**src/rtl/sdram_arb_pkg.sv**
```systemverilog
// Shared types and default timing constants for the sdram host-port arbiter.
package sdram_arb_pkg;

  typedef enum logic [2:0] {
    IDLE,
    ISSUE,
    WAIT,
    DONE,
    GAP
  } arb_state_t;

  typedef enum logic [1:0] {
    REQ_LD,
    REQ_CPU,
    REQ_DMA
  } req_id_t;

  localparam int unsigned DEF_SLOT_CYCLES = 16;
  localparam int unsigned DEF_GAP_CYCLES  = 2;
  localparam int unsigned DEF_DMA_MAXWAIT = 3;
  localparam int unsigned ADDR_W          = 25;
  localparam int unsigned DATA_W          = 8;

endpackage

```
**src/rtl/sdram_arb_prio.sv**
```systemverilog
// Fixed-priority grant (ld > cpu > dma) with a starvation override for dma.
module sdram_arb_prio
  import sdram_arb_pkg::*;
#(
  parameter int unsigned DMA_MAXWAIT = DEF_DMA_MAXWAIT
) (
  input  logic       i_ld_req,
  input  logic       i_cpu_req,
  input  logic       i_dma_req,
  input  logic [1:0] i_dma_wait,
  output req_id_t    o_grant,
  output logic       o_valid
);

  logic w_dma_starved;

  assign w_dma_starved = i_dma_req && (i_dma_wait == 2'(DMA_MAXWAIT));

  always_comb begin
    o_valid = i_ld_req | i_cpu_req | i_dma_req;
    o_grant = REQ_LD;
    if (w_dma_starved)  o_grant = REQ_DMA;
    else if (i_ld_req)  o_grant = REQ_LD;
    else if (i_cpu_req) o_grant = REQ_CPU;
    else if (i_dma_req) o_grant = REQ_DMA;
  end

endmodule

```
**src/rtl/sdram_arb.sv**
```systemverilog
// Three-way arbiter/sequencer turning ld/cpu/dma requests into fixed-length
// sd_rd/sd_we slots on the sdram host port.
module sdram_arb
  import sdram_arb_pkg::*;
#(
  parameter int unsigned SLOT_CYCLES = DEF_SLOT_CYCLES,
  parameter int unsigned GAP_CYCLES  = DEF_GAP_CYCLES,
  parameter int unsigned DMA_MAXWAIT = DEF_DMA_MAXWAIT
) (
  input  logic              clk,
  input  logic              reset,
  input  logic              ld_req,
  input  logic              cpu_req,
  input  logic              dma_req,
  input  logic              ld_we,
  input  logic              cpu_we,
  input  logic              dma_we,
  input  logic [ADDR_W-1:0] ld_addr,
  input  logic [ADDR_W-1:0] cpu_addr,
  input  logic [ADDR_W-1:0] dma_addr,
  input  logic [DATA_W-1:0] ld_din,
  input  logic [DATA_W-1:0] cpu_din,
  input  logic [DATA_W-1:0] dma_din,
  output logic              ld_ack,
  output logic              cpu_ack,
  output logic              dma_ack,
  output logic [DATA_W-1:0] ld_dout,
  output logic [DATA_W-1:0] cpu_dout,
  output logic [DATA_W-1:0] dma_dout,
  output logic [ADDR_W-1:0] sd_addr,
  output logic [DATA_W-1:0] sd_din,
  output logic              sd_we,
  output logic              sd_rd,
  input  logic [DATA_W-1:0] sd_dout
);

  localparam int unsigned CNT_W =
    $clog2((SLOT_CYCLES > GAP_CYCLES) ? SLOT_CYCLES : GAP_CYCLES) + 1;

  arb_state_t        r_state, w_next;
  req_id_t           r_idx, w_grant;
  logic              w_valid;
  logic [1:0]        r_dma_wait;
  logic [CNT_W-1:0]  r_cnt;
  logic              r_we;
  logic [ADDR_W-1:0] r_addr, r_sd_addr, w_addr;
  logic [DATA_W-1:0] r_din, r_sd_din, w_din;
  logic              w_we;
  logic              r_sd_we, r_sd_rd;
  logic [2:0]        r_ack;
  logic [DATA_W-1:0] r_ld_dout, r_cpu_dout, r_dma_dout;

  sdram_arb_prio #(
    .DMA_MAXWAIT(DMA_MAXWAIT)
  ) u_prio (
    .i_ld_req  (ld_req),
    .i_cpu_req (cpu_req),
    .i_dma_req (dma_req),
    .i_dma_wait(r_dma_wait),
    .o_grant   (w_grant),
    .o_valid   (w_valid)
  );

  always_comb begin
    w_addr = ld_addr;
    w_din  = ld_din;
    w_we   = ld_we;
    case (w_grant)
      REQ_CPU: begin w_addr = cpu_addr; w_din = cpu_din; w_we = cpu_we; end
      REQ_DMA: begin w_addr = dma_addr; w_din = dma_din; w_we = dma_we; end
      default: ;
    endcase
  end

  // WAIT tests the count before decrementing (SLOT_CYCLES high cycles), while
  // GAP leaves as the count reaches zero, giving one op per SLOT+GAP+2 cycles.
  always_comb begin
    w_next = r_state;
    case (r_state)
      IDLE:    if (w_valid) w_next = ISSUE;
      ISSUE:   w_next = WAIT;
      WAIT:    if (r_cnt == '0) w_next = DONE;
      DONE:    w_next = GAP;
      GAP:     if (r_cnt <= CNT_W'(1)) w_next = IDLE;
      default: w_next = IDLE;
    endcase
  end

  always_ff @(posedge clk) begin
    if (reset) r_state <= IDLE;
    else       r_state <= w_next;
  end

  always_ff @(posedge clk) begin
    if (reset) begin
      r_idx      <= REQ_LD;
      r_dma_wait <= '0;
      r_cnt      <= '0;
      r_we       <= 1'b0;
      r_addr     <= '0;
      r_din      <= '0;
      r_sd_addr  <= '0;
      r_sd_din   <= '0;
      r_sd_we    <= 1'b0;
      r_sd_rd    <= 1'b0;
      r_ack      <= '0;
      r_ld_dout  <= '0;
      r_cpu_dout <= '0;
      r_dma_dout <= '0;
    end else begin
      r_ack <= '0;

      if (!dma_req) begin
        r_dma_wait <= '0;
      end else if (r_state == IDLE && w_valid) begin
        if (w_grant == REQ_DMA)   r_dma_wait <= '0;
        else if (r_dma_wait != '1) r_dma_wait <= r_dma_wait + 2'd1;
      end

      case (r_state)
        IDLE: if (w_valid) begin
          r_idx  <= w_grant;
          r_addr <= w_addr;
          r_din  <= w_din;
          r_we   <= w_we;
        end
        ISSUE: begin
          r_sd_addr <= r_addr;
          r_sd_din  <= r_din;
          r_sd_we   <= r_we;
          r_sd_rd   <= ~r_we;
          r_cnt     <= CNT_W'(SLOT_CYCLES - 1);
        end
        WAIT: if (r_cnt == '0) begin
          // Strobe drop, ack and data capture are registered together so
          // they all appear in the DONE cycle.
          r_sd_we <= 1'b0;
          r_sd_rd <= 1'b0;
          case (r_idx)
            REQ_CPU: begin
              r_ack[1] <= 1'b1;
              if (!r_we) r_cpu_dout <= sd_dout;
            end
            REQ_DMA: begin
              r_ack[2] <= 1'b1;
              if (!r_we) r_dma_dout <= sd_dout;
            end
            default: begin
              r_ack[0] <= 1'b1;
              if (!r_we) r_ld_dout <= sd_dout;
            end
          endcase
        end else begin
          r_cnt <= r_cnt - CNT_W'(1);
        end
        DONE: r_cnt <= CNT_W'(GAP_CYCLES - 1);
        GAP:  if (r_cnt != '0) r_cnt <= r_cnt - CNT_W'(1);
        default: ;
      endcase
    end
  end

  assign ld_ack   = r_ack[0];
  assign cpu_ack  = r_ack[1];
  assign dma_ack  = r_ack[2];
  assign ld_dout  = r_ld_dout;
  assign cpu_dout = r_cpu_dout;
  assign dma_dout = r_dma_dout;
  assign sd_addr  = r_sd_addr;
  assign sd_din   = r_sd_din;
  assign sd_we    = r_sd_we;
  assign sd_rd    = r_sd_rd;

endmodule

```
**config.mk**
```make
export PLATFORM = asap7
export DESIGN_NAME = sdram_arb
export DESIGN_NICKNAME = d
export VERILOG_FILES = /design/src/rtl/sdram_arb_pkg.sv /design/src/rtl/sdram_arb_prio.sv /design/src/rtl/sdram_arb.sv
export SDC_FILE = /design/constraint.sdc
export NUM_CORES = 1
export LEC_CHECK = 0
export BUFFER_PORTS_ARGS = -buffer_cell BUFx2_ASAP7_75t_R
export CORE_MARGIN = 1
export CORE_UTILIZATION = 53
export CORNER = BC
export CTS_CLUSTER_DIAMETER = 20
export DETAILED_ROUTE_END_ITERATION = 12
export PLACE_DENSITY = 0.82
export RECOVER_POWER = 25
export SLEW_MARGIN = 20
export SYNTH_ARGS = -nofsm -noshare
export SYNTH_HDL_FRONTEND = slang
export SYNTH_SLANG_ARGS = --single-unit
```
**constraint.sdc**
```tcl
# times in ps, capacitances in fF
create_clock -name clk -period 220 [get_ports clk]
set_clock_uncertainty 10 [all_clocks]
set_input_delay 22 -clock clk [delete_from_list [all_inputs] [get_ports clk]]
set_output_delay 22 -clock clk [all_outputs]
set_load 0.5 [all_outputs]
```
**asap7_excerpts/config.mk**
```make
# Excerpt of asap7/config.mk
# A value set with ?= is a default, which the design's own settings replace.
export DONT_USE_CELLS          = *x1p*_ASAP7* *xp*_ASAP7*
export DONT_USE_CELLS          += SDF* ICG*
export IO_PLACER_H             ?= M4
export IO_PLACER_V             ?= M5
export MIN_ROUTING_LAYER       ?= M2
export MIN_CLK_ROUTING_LAYER   ?= M4
export MAX_ROUTING_LAYER       ?= M7
```
**asap7_excerpts/tech.lef**
```lef
# Excerpt of asap7/lef/asap7_tech_1x_201209.lef
LAYER M1
  TYPE ROUTING ;
  DIRECTION VERTICAL ;
  PITCH 0.036 ;
  WIDTH 0.018 ;
END M1
LAYER M2
  TYPE ROUTING ;
  DIRECTION HORIZONTAL ;
  WIDTH 0.018 ;
  PITCH 0.045 0.036 ;
END M2
LAYER M3
  TYPE ROUTING ;
  DIRECTION VERTICAL ;
  PITCH 0.036 ;
  WIDTH 0.018 ;
END M3
LAYER M4
  TYPE ROUTING ;
  DIRECTION HORIZONTAL ;
  PITCH 0.048 ;
  WIDTH 0.024 ;
END M4
LAYER M5
  TYPE ROUTING ;
  DIRECTION VERTICAL ;
  PITCH 0.048 ;
  WIDTH 0.024 ;
END M5
LAYER M6
  TYPE ROUTING ;
  DIRECTION HORIZONTAL ;
  PITCH 0.064 ;
  WIDTH 0.032 ;
END M6
LAYER M7
  TYPE ROUTING ;
  DIRECTION VERTICAL ;
  PITCH 0.064 ;
  WIDTH 0.032 ;
  TYPE ROUTING ;
  DIRECTION VERTICAL ;
END M7
# Excerpt of asap7/lef/asap7sc7p5t_28_R_1x_220121a.lef
SITE asap7sc7p5t
  CLASS CORE ;
  SIZE 0.054 BY 0.270 ;
END asap7sc7p5t
```
**asap7_excerpts/setRC.tcl**
```tcl
# Excerpt of asap7/setRC.tcl
# Resistance in kohm and capacitance in fF, per um of wire. Final timing uses extracted values instead.
set_layer_rc -layer M2 -resistance 4.62311E-02 -capacitance 1.84542E-01
set_layer_rc -layer M3 -resistance 3.63251E-02 -capacitance 1.53955E-01
set_layer_rc -layer M4 -resistance 2.03083E-02 -capacitance 1.89434E-01
set_layer_rc -layer M5 -resistance 1.93005E-02 -capacitance 1.71593E-01
set_layer_rc -layer M6 -resistance 1.18619E-02 -capacitance 1.76146E-01
set_layer_rc -layer M7 -resistance 1.25311E-02 -capacitance 1.47030E-01
set_wire_rc -signal -resistance 3.23151E-02 -capacitance 1.73323E-01
set_wire_rc -clock -resistance 5.13971E-02 -capacitance 1.44549E-01
```
**asap7_excerpts/cells.lib**
```liberty
/* Parts of the Liberty data used for synthesis and timing (excerpt, values as in the source).
   Cells: for some kinds of gate, the type with the most total area after synthesis of the first
   run. It also covers part of the worst setup path after synthesis of the first run. Delay tables
   are given for some arcs of that path, cut to the rows and columns near its slews and loads. Where
   several tables fit an arc's edges, the slowest sets its delay; tables that set no delay on this
   path are left out. Further tables are examples, with their first few index points only. Units and
   nominal conditions, the same in each file, are given once. Everything else is left out. */
/* asap7/lib/NLDM/asap7sc7p5t_AO_RVT_FF_nldm_211120.lib.gz */
library (asap7sc7p5t_AO_RVT_FF_nldm_211120) {
  delay_model : table_lookup;
  capacitive_load_unit (1,ff);
  leakage_power_unit : "1pW";
  time_unit : "1ps";
  voltage_unit : "1V";
  nom_temperature : 0;
  nom_voltage : 0.77;
  operating_conditions (PVT_0P77V_0C) {
    process : 1;
    temperature : 0;
    voltage : 0.77;
  }
  lu_table_template (delay_template_7x7_x1) {
    variable_1 : input_net_transition;
    variable_2 : total_output_net_capacitance;
  }
  cell (AO21x1_ASAP7_75t_R) {
    area : 0.08748;
    pin (Y) {
      direction : output;
      function : "(A1 * A2) + (B)";
      max_capacitance : 46.08;
      timing () {
        related_pin : "A2";
        timing_sense : positive_unate;
        timing_type : combinational;
        cell_rise (delay_template_7x7_x1) {
          index_1 ("5, 10");
          index_2 ("0.72, 1.44, 2.88");
          values ( \
            "12.3905, 14.6609, 18.7278", \
            "13.773, 16.0403, 20.1113" \
          );
        }
      }
    }
    pin (A1) {
      direction : input;
      capacitance : 0.620008;
    }
    pin (A2) {
      direction : input;
      capacitance : 0.634173;
    }
    pin (B) {
      direction : input;
      capacitance : 0.634463;
    }
  }
  cell (AOI21x1_ASAP7_75t_R) {
    area : 0.11664;
    leakage_power () {
      value : 80.7926;
    }
    pin (Y) {
      direction : output;
      function : "(!A1 * !B) + (!A2 * !B)";
      max_capacitance : 23.04;
    }
    pin (A1) {
      direction : input;
      capacitance : 1.23979;
    }
    pin (A2) {
      direction : input;
      capacitance : 1.08977;
    }
    pin (B) {
      direction : input;
      capacitance : 1.24162;
    }
  }
}
/* asap7/lib/NLDM/asap7sc7p5t_INVBUF_RVT_FF_nldm_220122.lib.gz */
library (asap7sc7p5t_INVBUF_RVT_FF_nldm_211120) {
  lu_table_template (delay_template_7x7_x1) {
    variable_1 : input_net_transition;
    variable_2 : total_output_net_capacitance;
  }
  cell (BUFx6f_ASAP7_75t_R) {
    area : 0.1458;
    pin (Y) {
      direction : output;
      function : "A";
      max_capacitance : 184.32;
      timing () {
        related_pin : "A";
        timing_sense : positive_unate;
        timing_type : combinational;
        cell_rise (delay_template_7x7_x1) {
          index_1 ("5, 10, 20, 40");
          index_2 ("2.88, 5.76, 11.52, 23.04");
          values ( \
            "11.1796, 12.8783, 15.8158, 21.211", \
            "12.7552, 14.4453, 17.3573, 22.7503", \
            "15.2904, 17.0001, 19.9247, 25.3504", \
            "18.7636, 20.5212, 23.5191, 28.9429" \
          );
        }
      }
    }
    pin (A) {
      direction : input;
      capacitance : 1.33316;
    }
  }
}
/* asap7/lib/NLDM/asap7sc7p5t_OA_RVT_FF_nldm_211120.lib.gz */
library (asap7sc7p5t_OA_RVT_FF_nldm_211120) {
  lu_table_template (delay_template_7x7_x1) {
    variable_1 : input_net_transition;
    variable_2 : total_output_net_capacitance;
  }
  power_lut_template (power_template_7x7_x1) {
    variable_1 : input_transition_time;
    variable_2 : total_output_net_capacitance;
  }
  cell (OA211x2_ASAP7_75t_R) {
    area : 0.11664;
    pin (Y) {
      direction : output;
      function : "(A1 * B * C) + (A2 * B * C)";
      max_capacitance : 92.16;
      timing () {
        related_pin : "B";
        timing_sense : positive_unate;
        timing_type : combinational;
        when : "(A1 * !A2 * C)";
        cell_rise (delay_template_7x7_x1) {
          index_1 ("5, 10");
          index_2 ("1.44, 2.88");
          values ( \
            "19.9853, 22.859", \
            "21.0047, 23.8775" \
          );
        }
      }
    }
    pin (A1) {
      direction : input;
      capacitance : 0.541166;
    }
    pin (A2) {
      direction : input;
      capacitance : 0.570419;
    }
    pin (B) {
      direction : input;
      capacitance : 0.437017;
    }
    pin (C) {
      direction : input;
      capacitance : 0.447261;
    }
  }
  cell (OA31x2_ASAP7_75t_R) {
    area : 0.2187;
    leakage_power () {
      value : 137.086;
    }
    pin (Y) {
      direction : output;
      function : "(A1 * B1) + (A2 * B1) + (A3 * B1)";
      max_capacitance : 92.16;
      internal_power () {
        related_pin : "B1";
        when : "(!A1 * !A2 * A3)";
        rise_power (power_template_7x7_x1) {
          index_1 ("5, 10");
          index_2 ("1.44, 2.88");
          values ( \
            "0.226147, 0.233263", \
            "0.22243, 0.229426" \
          );
        }
      }
    }
    pin (A1) {
      direction : input;
      capacitance : 0.976859;
    }
    pin (A2) {
      direction : input;
      capacitance : 0.981166;
    }
    pin (A3) {
      direction : input;
      capacitance : 1.15869;
    }
    pin (B1) {
      direction : input;
      capacitance : 0.556164;
    }
  }
}
/* asap7/lib/NLDM/asap7sc7p5t_SIMPLE_RVT_FF_nldm_211120.lib.gz */
library (asap7sc7p5t_SIMPLE_RVT_FF_nldm_250407) {
  lu_table_template (delay_template_7x7) {
    variable_1 : input_net_transition;
    variable_2 : total_output_net_capacitance;
  }
  cell (AND4x1_ASAP7_75t_R) {
    area : 0.10206;
    pin (Y) {
      direction : output;
      function : "(A * B * C * D)";
      max_capacitance : 46.08;
      timing () {
        related_pin : "D";
        timing_sense : positive_unate;
        timing_type : combinational;
        cell_rise (delay_template_7x7) {
          index_1 ("10, 20, 40");
          index_2 ("0.72, 1.44");
          values ( \
            "22.1376, 25.022", \
            "23.1777, 26.0617", \
            "24.6138, 27.5692" \
          );
        }
      }
    }
    pin (A) {
      direction : input;
      capacitance : 0.65759;
    }
    pin (B) {
      direction : input;
      capacitance : 0.613859;
    }
    pin (C) {
      direction : input;
      capacitance : 0.612111;
    }
    pin (D) {
      direction : input;
      capacitance : 0.630056;
    }
  }
  cell (NAND2x1_ASAP7_75t_R) {
    area : 0.08748;
    cell_leakage_power : 73.0228;
    leakage_power () {
      value : 73.0228;
    }
    pin (Y) {
      direction : output;
      function : "(!A) + (!B)";
      max_capacitance : 46.08;
    }
    pin (A) {
      direction : input;
      capacitance : 1.07898;
    }
    pin (B) {
      direction : input;
      capacitance : 1.08055;
    }
  }
}
/* asap7/lib/NLDM/asap7sc7p5t_SEQ_RVT_FF_nldm_220123.lib */
library (asap7sc7p5t_SEQ_RVT_FF_nldm_220123) {
  lu_table_template (delay_template_7x7) {
    variable_1 : input_net_transition;
    variable_2 : total_output_net_capacitance;
  }
  power_lut_template (passive_power_template_7x1) {
    variable_1 : input_transition_time;
  }
  cell (DFFHQNx1_ASAP7_75t_R) {
    area : 0.2916;
    leakage_power () {
      value : 150.698;
    }
    pin (QN) {
      direction : output;
      function : "IQN";
      max_capacitance : 46.08;
      timing () {
        related_pin : "CLK";
        timing_sense : non_unate;
        timing_type : rising_edge;
        cell_rise (delay_template_7x7) {
          index_1 ("5, 10, 20");
          index_2 ("0.72, 1.44");
          values ( \
            "33.7549, 37.0862", \
            "35.3278, 38.6193", \
            "37.8917, 41.225" \
          );
        }
      }
    }
    pin (CLK) {
      direction : input;
      capacitance : 0.52201;
      internal_power () {
        when : "(!D * !QN)";
        fall_power (passive_power_template_7x1) {
          index_1 ("5, 10");
          values ( \
            "0.729938, 0.724046" \
          );
        }
      }
    }
    pin (D) {
      direction : input;
      capacitance : 0.62135;
    }
    ff (IQN,IQNN) {
      clocked_on : "CLK";
      next_state : "!D";
    }
  }
}
```
[The excerpt's cells in the synthesized netlist of the first run]
Instances and area
  DFFHQNx1: number 108, area 31.493 µm²
  OA31x2: number 34, area 7.436 µm²
  OA211x2: number 60, area 6.998 µm²
  AOI21x1: number 40, area 4.666 µm²
  NAND2x1: number 46, area 4.024 µm²
  AO21x1: number 23, area 2.012 µm²
  BUFx6f: number 6, area 0.875 µm²
  AND4x1: number 3, area 0.306 µm²
  types not in the excerpt (24): number 243, area 20.951 µm²
  all cells: number 563, area 78.761 µm²

[Cell delays on the worst setup path before layout of the first run]
OpenSTA, ideal clock, no wires.
Launch
  path kind: reg-to-reg
  launch clock arrival: 0.0 ps
Arcs
  DFFHQNx1: arc CLK to QN, edges rise to rise, input transition 0.0 ps, fanout 1, output load 1.33 fF, cell delay 35.1 ps, arrival at the output 35.1 ps
  BUFx6f: arc A to Y, edges rise to rise, input transition 16.7 ps, fanout 6, output load 5.48 fF, cell delay 16.0 ps, arrival at the output 51.0 ps
  AND5x2: arc D to Y, edges rise to rise, input transition 9.1 ps, fanout 8, output load 5.42 fF, cell delay 36.0 ps, arrival at the output 87.0 ps
  AND4x1: arc D to Y, edges rise to rise, input transition 24.1 ps, fanout 1, output load 1.33 fF, cell delay 25.9 ps, arrival at the output 113.0 ps
  BUFx6f: arc A to Y, edges rise to rise, input transition 14.8 ps, fanout 10, output load 8.38 fF, cell delay 17.0 ps, arrival at the output 130.0 ps
  BUFx6f: arc A to Y, edges rise to rise, input transition 11.9 ps, fanout 10, output load 6.23 fF, cell delay 15.2 ps, arrival at the output 145.1 ps
  AO21x1: arc A2 to Y, edges rise to rise, input transition 9.7 ps, fanout 1, output load 0.44 fF, cell delay 12.8 ps, arrival at the output 157.9 ps
  OA211x2: arc B to Y, edges rise to rise, input transition 6.2 ps, fanout 1, output load 0.62 fF, cell delay 18.6 ps, arrival at the output 176.5 ps
At the end point
  arrival time: 176.5 ps
  required time: 194.8 ps
  slack: 18.3 ps

==> results of run 1 <==
-- per-layer routing --
| metal | up-vias | global-route usage [%] |
|---|---|---|
| M5 | 0 | 5.04 |
| M6 | 0 | 0 |
| M4 | 99 | 4.77 |
| M3 | 458 | 24.5 |
| M2 | 3471 | 23.5 |
| M7 | - | 0 |
| M1 | 2642 | - |
-- worst max-delay path, delay by kind of cell (launching register included) --
kind | cells | cell delay (ps)
AO/OA/AOI/OAI | 3 | 96
AND/OR/NAND/NOR | 1 | 19
buffers and inverters | 2 | 28
flip-flops | 1 | 49
-- registers in the layout (all words and copies together), names as in the netlist --
name        count
r_ack           3
sd_din          8
sd_rd           1
sd_we           1
ld_dout         8
cpu_dout        8
r_din           8
dma_dout        8
r_we            1
r_idx           2
r_state         3
r_dma_wait      2
sd_addr        25
r_addr         25
r_cnt           5
-- cell usage in the layout, fill, tap and decap left out, drive strengths merged --
master / n
AND2: 9
AND3: 8
AND4: 5
AND5: 2
AO21: 23
AO22: 34
AO31: 1
AO32: 1
AOI21: 40
AOI211: 3
BUF: 377
DFFHQN: 108
INV: 76
NAND2: 47
NOR2: 8
NOR3: 1
OA21: 40
OA211: 60
OA31: 34
OAI21: 3
OR2: 10
OR3: 5
OR4: 1
XNOR2: 2
XOR2: 1
-- kinds of logic after synthesis --
kind of cell | count (synthesis) | synth area share [%]
flip-flops | 108 | 40.0
AO/OA/AOI/OAI | 239 | 39.2
XOR/XNOR | 3 | 0.611
AND/OR/NAND/NOR | 96 | 11.4
buffers and inverters | 117 | 8.79
-- per-stage QoR --
stage | total power, mW | util (%) | std cells
finish | 2.21 | 74.1 | 987
CTS | 2.19 | 73.5 | 976
global placement | 1.71 | 64.7 | 808
global route | 2.26 | 74.1 | 987
detailed placement | 1.72 | 64.7 | 808
floorplan | 1.56 | - | 563
-- worst max-delay path by stage --
| stage | from | slack, ps | cells after the start | endpoint |
|---|---|---|---|---|
| 3_5_place_dp | r_cnt[4] | 20 | 5 | ld_dout[6] |
| 6_report | r_dma_wait[1] | 11 | 6 | r_addr[2] |
| 3_3_place_gp | r_cnt[4] | 24 | 5 | ld_dout[3] |
| 5_1_grt | r_state[2] | 5 | 7 | r_din[5] |
| 2_1_floorplan | r_cnt[2] | 18 | 7 | cpu_dout[5] |
| 4_1_cts | r_dma_wait[1] | 9 | 7 | r_addr[2] |
-- what timing repair did --
action,in CTS,in global routing
setup endpoints to repair,0,4
hold endpoints to repair,63,10
gates resized for setup,0,0
setup buffers,0,1
hold buffers,152,10
-- final cells by class --
type	count	area (um2)
multi-input combinational	338	40.3
inverter	72	3.15
clock buffer	12	1.27
clock inverter	4	0.379
sequential	108	31.5
fill	612	37.4
timing repair buffer	365	27.7
tap	88	2.57
-- report_power, final --
part           total, mW  internal [mW]  switching [mW]
combinational      0.813          0.442           0.371
sequential         0.986          0.918          0.0683
clock              0.407          0.145           0.261
total               2.21           1.51           0.701
==> metrics.cfg, run 1 <==
[place]
hpwlAfterDp_um=1280
place.gp.congestion=0.568
io_buffers=176
place_ws_ps=20.4
postPlaceCellArea_um2=93.4

[setup_path]
critPathKind=register to register
rr_worst_depth=6
reg2reg_slack_ps=11
cp_cell_sequence=NOR2x1, OA21x2, AO22x1, BUFx2, OA31x2, BUFx2
cpMaxStageDelayCell=DFFHQNx1
cp.required_ps=261
worst_setup_path_end_kind=register
crit_top_cell=BUFx2
cp_slowest_stage_delay_ps=49
cp_data_arrival_time_ps=249
crit_fanout=35
reg2reg_from=r_dma_wait[1]
startpoint_type=register
reg2reg_to=r_addr[2]

[power_and_ir_drop]
p_per_area_nw_per_um2=20600
ir_drop_v=0.00624
leakage_nw=64.1

[global_route]
grt_pass1_wl_um=3060
grt_usage_pct=11.8
grt_max_degree=42
first_global_vias=6680
grt_overflow=0

[clock_network]
cts_tree=done
clock_latency_ps=50
cts.sinks=108
root_buffer=BUFx4
cts.htree.levels=3
path_clk_slew_ps=23
numCtsBuffers=9
clock_path_buffers=2

[timing]
holdWs_ps=1.77
max_freq_mhz=4790
rsz0062_at_grt=false
relSlewSlack_pct=73.5
fin_setup_tns_ps=0
fin_crit_ps=209
setup_viol_count_final=0
slew_violations=0
tightest_slew_ps=84.9
post-route-period-util_pct=94.8
hold_violations=0
worst_slack_ps=11.4

[layout]
diodes=0
syn2layout_area_growth_pct=35.7
drive_gt1_share_pct=60.4
nNetsFinal=1009
final_area_um2=107

[worst_hold_path]
hp-start=cpu_addr[6]
hp-class=input port to register
min_path_cells=4
hold_end=r_addr[6]

[outcome]
status=finished clean

[yosys]
synthFlopType=DFFHQNx1
synth_commonest_cells=DFFHQNx1 (108), INVx1 (72), OA211x2 (60)
synth_area_leaders=DFFHQNx1 (40%), OA31x2 (9.4%), OA211x2 (8.9%)
syn_avg_cell_area_um2=0.140
seq_area_frac_synth_pct=40.0
synthesis.nets=678
syn_inst=563
ys_types=32
synth-seq-cells=108
synth_most_common_cell=DFFHQNx1
synth_area_um2=78.8
async_flop_share_pct=0
yosysTopAreaCellShare_pct=40.0
synth_area_leader_cell=DFFHQNx1
ys_warn_count=1

[detailed_routing]
wl_m3_um=950
wl_m4_um=234
drt-m2-wl_um=639
dr.pass1.iters=4
drt_iter0_markers=97
vias=6670
drt.antenna.violating_nets=0
routed_wl_um=1920
wire_per_inst_um=1.94
drc=0
via_per_inst=6.76
topRoutingLayerUsed=M5

[die]
rows=44
dieArea_um2=201
core_region_area_um2=144
die_h_um=14.2
io_pins=177
die_x_um=14.2
start_util_pct=54.6

[job]
drv_cap=0

(Power assumes the default switching activity.)
==> inputs of run 2 (changes only) <==
Settings changed: ABC_AREA set to 1, CORE_UTILIZATION 53 to 55, CTS_CLUSTER_SIZE set to 24, PLACE_DENSITY 0.82 to 0.83.
==> metrics.cfg, run 2 <==
[setup_path]
reg2reg_to=r_addr[20]
cp.required_ps=254  ; -7 ps
crit_fanout=17  ; -51%
cp_data_arrival_time_ps=247  ; -2 ps
reg2reg_from=r_state[1]
startpoint_type=register
reg2reg_slack_ps=7  ; -5 ps
critPathKind=register to register
rr_worst_depth=9  ; +3
worst_setup_path_end_kind=register

[power_and_ir_drop]
p_per_area_nw_per_um2=23400  ; +13%
ir_drop_v=0.00746  ; +20%
leakage_nw=72.6  ; +13%

[yosys]
synth_commonest_cells=INVx1 (151), DFFHQNx1 (108), OAI21x1 (101)
yosysTopAreaCellShare_pct=35.4  ; -4.5 points
synth_area_leader_cell=DFFHQNx1
synth_area_um2=88.9  ; +13%
ys_warn_count=1  ; unchanged
synth_most_common_cell=INVx1
synth-seq-cells=108  ; unchanged
synth_area_leaders=DFFHQNx1 (35%), OAI21x1 (13%), AOI21x1 (8.8%)
syn_avg_cell_area_um2=0.121  ; -14%
ys_types=26  ; -19%
synthFlopType=DFFHQNx1
seq_area_frac_synth_pct=35.4  ; -4.5 points
synthesis.nets=850  ; +25%
syn_inst=735  ; +31%
async_flop_share_pct=0  ; unchanged

[die]
start_util_pct=56.6  ; +2.0 points
io_pins=177  ; unchanged
dieArea_um2=216  ; +7.5%
die_x_um=14.7  ; +3.7%
die_h_um=14.7  ; +3.7%
rows=46  ; +4.5%
core_region_area_um2=157  ; +8.7%

[clock_network]
cts.htree.levels=3  ; unchanged
path_clk_slew_ps=24  ; about the same
clock_path_buffers=2  ; unchanged
cts.sinks=108  ; unchanged
clock_latency_ps=51  ; about the same
root_buffer=BUFx4
numCtsBuffers=9  ; unchanged
cts_tree=done

[detailed_routing]
wire_per_inst_um=1.81  ; -7.1%
drt.antenna.violating_nets=0  ; unchanged
dr.pass1.iters=4  ; unchanged
via_per_inst=6.38  ; -5.5%
drc=0  ; unchanged
routed_wl_um=2200  ; +15%
vias=7775  ; +17%
drt_iter0_markers=103  ; +6.2%

[timing]
fin_crit_ps=213  ; +4.67 ps
relSlewSlack_pct=75.1  ; +1.6 points
rsz0062_at_grt=false
post-route-period-util_pct=96.9  ; +2.1 points
slew_violations=0  ; unchanged
tightest_slew_ps=79.8  ; -5.13 ps
max_freq_mhz=4690  ; -2.2%
hold_violations=0  ; unchanged
setup_viol_count_final=0  ; unchanged
fin_setup_tns_ps=0  ; unchanged
worst_slack_ps=6.76  ; -4.67 ps

[layout]
final_util_pct=76.5  ; +2.5 points
diodes=0  ; unchanged
fillers=677  ; +11%
nNetsFinal=1236  ; +22%
final_area_um2=120  ; +12%
syn2layout_area_growth_pct=35.2
layout_commonest_cell=BUFx2
register_area_um2=31.5  ; about the same
multi_input_area_um2=46.0  ; +14%
drive_gt1_share_pct=47.3  ; -13 points
layout_common_cells=BUFx2 (394), INVx1 (150), DFFHQNx1 (107)

[worst_hold_path]
hold_end=r_addr[3]
hp-class=input port to register
min_path_cells=6  ; +2
hp-start=cpu_addr[3]

[place]
place_ws_ps=21.0  ; +0.647 ps
io_buffers=176  ; unchanged
hpwlAfterDp_um=1350  ; +5.2%
postPlaceCellArea_um2=103  ; +9.8%
place.gp.congestion=0.580  ; +2.2%

[outcome]
status=finished clean

[global_route]
grt_pass1_wl_um=3390  ; +11%
grt_max_degree=47  ; +12%
grt_usage_pct=12.3  ; +0.48 points
first_global_vias=7428  ; +11%
grt_overflow=0  ; unchanged

[job]
drv_cap=0  ; unchanged

[run 2: worst max path at each step]
stage                     startpoint          to  depth (start not counted)  slack [ps]
after detailed placement  r_state[2]  r_addr[22]                          7          21
final                     r_state[1]  r_addr[20]                          9           7
after CTS                 r_state[2]  r_addr[20]                          9           3
after global placement    r_state[2]  r_addr[22]                          7          25
after floorplan           r_state[1]  r_addr[19]                          8          26
after global routing      r_state[0]  r_addr[20]                          9           1
[run 2: worst max-delay path, cell delays in order (launching register included)]
cell and delay (ps):
DFFHQNx1 43, NAND2x1 23, NOR2x2 15, AND2x4 28, BUFx6f 23, OAI21x1 8
NOR2x1 12, AOI21x1 10, BUFx2 14, BUFx2 12
[run 2: kinds of logic (layout without fill, tap and decap cells)]
logic type,count (synthesis),after routing,synth area share [%]
and+or+nand+nor,182,182,20.4
AOI/OAI and AO/OA,246,246,31.0
xor gates and xnor gates,2,2,0.361
DFF,108,108,35.4
buffers and inverters,197,588,12.8
[run 2: power by group]
group / switching [mW] / internal [mW] / leakage [nW]
Sequential: 0.0599 / 0.985 / 17.6
Combinational: 0.738 / 0.605 / 53.7
Clock: 0.260 / 0.160 / 1.34
[run 2: layout make-up]
cell class / instances / share of cell area [%]
multi-input combinational: 430 / 38.3
timing repair buffer: 420 / 26.3
sequential: 108 / 26.2
inverter: 152 / 5.56
tap: 92 / 2.23
clock buffer: 12 / 1.12
clock inverter: 4 / 0.316
[run 2: repair_timing]
item | CTS | global route
resized for setup | 0 | 2
hold buffers | 201 | 15
setup endpoints to repair | 0 | 14
setup buffers | 0 | 1
endpoints found under the hold margin | 61 | 15
[run 2: layer usage]
metal | wire [um] | global-route usage (%)
M2 | 702 | 24.8
M3 | 1100 | 26.1
M4 | 286 | 4.15
M5 | 111 | 4.81
M6 | 0 | 0
M7 | 0 | 0
[run 2: through the flow]
stage / instances / power (mW) / hold slack, ps
floorplan: 735 / 2.06 / 16.7
global placement: 985 / 2.23 / 29.8
detailed placement: 985 / 2.24 / 30.3
CTS: 1202 / 2.78 / -4.04
global route: 1218 / 2.89 / 0.374
finish: 1218 / 2.81 / 1.89
==> inputs of run 3 (changes only) <==
Settings changed: REMOVE_ABC_BUFFERS set to 1.
==> metrics.cfg, run 3 (same netlist as run 2, synthesis figures left out) <==
[setup_path]
cp.required_ps=254  ; about the same
reg2reg_slack_ps=3  ; -4 ps
path_buf_inv=3  ; unchanged
crit_family=buffers and inverters
cp_data_arrival_time_ps=251  ; +5 ps
cp_cell_sequence=INVx1, NOR2x2, AND2x4, BUFx6f, OAI21x1, NOR2x1, AOI21x1, BUFx2
cpMaxStageDelayCell=DFFHQNx2
crit_fanout=16  ; -1
rr_worst_depth=8  ; -1
cp.depth=8  ; -1
worst_setup_path_end_kind=register
critPathKind=register to register
cp_slowest_stage_delay_ps=57  ; +14 ps
startpoint_type=register

[detailed_routing]
drt_iter0_markers=141  ; +37%
wire_per_inst_um=1.91  ; +5.9%
drt.antenna.violating_nets=0  ; unchanged
wl_m4_um=331  ; +16%
vias=7881  ; +1.4%
dr.pass1.iters=4  ; unchanged
routed_wl_um=2320  ; +5.6%
via_per_inst=6.49  ; +1.6%
wl_m3_um=1180  ; +6.8%
drc=0  ; unchanged
drt-m2-wl_um=704  ; +0.28%

[clock_network]
cts_tree=done
root_buffer=BUFx4
clock_path_buffers=2  ; unchanged
path_clk_slew_ps=26  ; +2 ps
cts.htree.levels=3  ; unchanged
cts.sinks=108  ; unchanged
clock_latency_ps=51  ; about the same
numCtsBuffers=9  ; unchanged
cts_setup_buffers=0  ; unchanged

[place]
place.gp.congestion=0.579  ; about the same
postPlaceCellArea_um2=103  ; about the same
place_ws_ps=17.9  ; -3.07 ps
io_buffers=176  ; unchanged
hpwlAfterDp_um=1340  ; -1.0%

[timing]
rsz0062_at_grt=false
slew_violations=0  ; unchanged
relSlewSlack_pct=67.9  ; -7.1 points
tightest_slew_ps=103  ; +22.9 ps
post-route-period-util_pct=98.7  ; +1.8 points
fin_crit_ps=217  ; +3.87 ps
worst_slack_ps=2.89  ; -3.87 ps
holdWs_ps=-0.366  ; -2.26 ps
hold_violations=2  ; +2
fin_setup_tns_ps=0  ; unchanged
max_freq_mhz=4610  ; -1.8%
setup_viol_count_final=0  ; unchanged

[layout]
nNetsFinal=1233  ; -0.24%
diodes=0  ; unchanged
final_area_um2=121  ; +0.33%
syn2layout_area_growth_pct=35.6
layout_commonest_cell=BUFx2
layout_common_cells=BUFx2 (393), INVx1 (150), DFFHQNx1 (106)
fillers=568  ; -16%
drive_gt1_share_pct=47.4  ; about the same
final_util_pct=76.8  ; +0.25 points

[power_and_ir_drop]
p_switching_mw=1.08  ; +2.2%
p_per_area_nw_per_um2=23200  ; -0.58%
p_total_mw=2.80  ; -0.25%
power.share.switching_pct=38.6  ; +0.93 points
leakage_nw=72.5  ; -0.12%
ir_drop_v=0.00698  ; -6.5%
internal-power_mw=1.72  ; -1.7%
seq_power_share_pct=37.6  ; +0.4 points
combPwrFrac_pct=47.7  ; about the same
p_clk_share_pct=14.7  ; -0.2 points

[die]
rows=46  ; unchanged
core_region_area_um2=157  ; unchanged
start_util_pct=56.6  ; unchanged
die_h_um=14.7  ; unchanged
io_pins=177  ; unchanged
die_x_um=14.7  ; unchanged
dieArea_um2=216  ; unchanged

[job]
drv_cap=0  ; unchanged

[outcome]
status=finished with violations
violations=hold timing

[global_route]
grt_usage_pct=12.5  ; +0.20 points
first_global_vias=7532  ; +1.4%
grt_max_degree=35  ; -26%
grt_pass1_wl_um=3490  ; +3.0%
grt_overflow=0  ; unchanged

[worst_hold_path]
min_path_cells=6  ; unchanged
hp-class=input port to register

[run 3: changes by cell type in the layout (fill, tap and decap cells not counted), moves of 2 or more]
cell,before,now
BUFx3,18,11
BUFx6f,9,13
CKINVDCx5p33,0,2
INVx5,0,2
INVx6,2,0
[run 3: final cells by class]
class                      count  area (um2)  area share, %
clock buffer                  11        1.15          0.956
tap                           92        2.68           2.23
multi-input combinational    430        46.0           38.2
inverter                     152        6.68           5.54
sequential                   108        31.5           26.2
clock inverter                 5       0.919          0.762
timing repair buffer         417        31.5           26.1
[run 3: through the flow]
step / instances / hold slack [ps]
2_1_floorplan: 690 / 6.73
3_3_place_gp: 983 / 29.7
3_5_place_dp: 983 / 29.9
4_1_cts: 1200 / -3.86
5_1_grt: 1215 / 0.659
6_report: 1215 / -0.366
[run 3: tightest hold or removal path: stages]
cell and delay [ps]:
BUFx2 11, INVx1 7, OAI21x1 7, NOR2x1 8
AOI21x1 7, BUFx2 13
[run 3: repair_timing]
item                                    in CTS  in global routing
hold endpoints to repair                    59                 15
hold buffers                               201                 15
gates resized for setup                      0                  4
endpoints found under the setup margin       0                 31
[run 3: worst paths after layout]
path | startpoint | end
setup / recovery | r_state[2] | r_addr[5]
hold / removal | dma_addr[24] | r_addr[24]
setup reg to reg | r_state[2] | r_addr[5]
hold reg to reg | r_dma_wait[1] | r_dma_wait[1]
[run 3: power by group through the flow]
| stage | combinational (mW) | sequential (mW) | clock [mW] |
|---|---|---|---|
| after detailed placement | 1.16 | 1.08 | 0 |
| after floorplan | 0.944 | 1.08 | 0 |
| after CTS | 1.29 | 1.05 | 0.412 |
| after global placement | 1.15 | 1.08 | 0 |
| final | 1.33 | 1.05 | 0.412 |
| after global routing | 1.39 | 1.06 | 0.433 |
[run 3: layer usage]
| metal | up-vias | global-route usage (%) | part of all wire [%] |
|---|---|---|---|
| M1 | 3088 | - | - |
| M2 | 4054 | 25.7 | 30 |
| M3 | 628 | 25.4 | 51 |
| M4 | 109 | 5.32 | 14 |
| M5 | 2 | 4.64 | 4.7 |
| M6 | 0 | 0 | 0 |
| M7 | - | 0 | 0 |
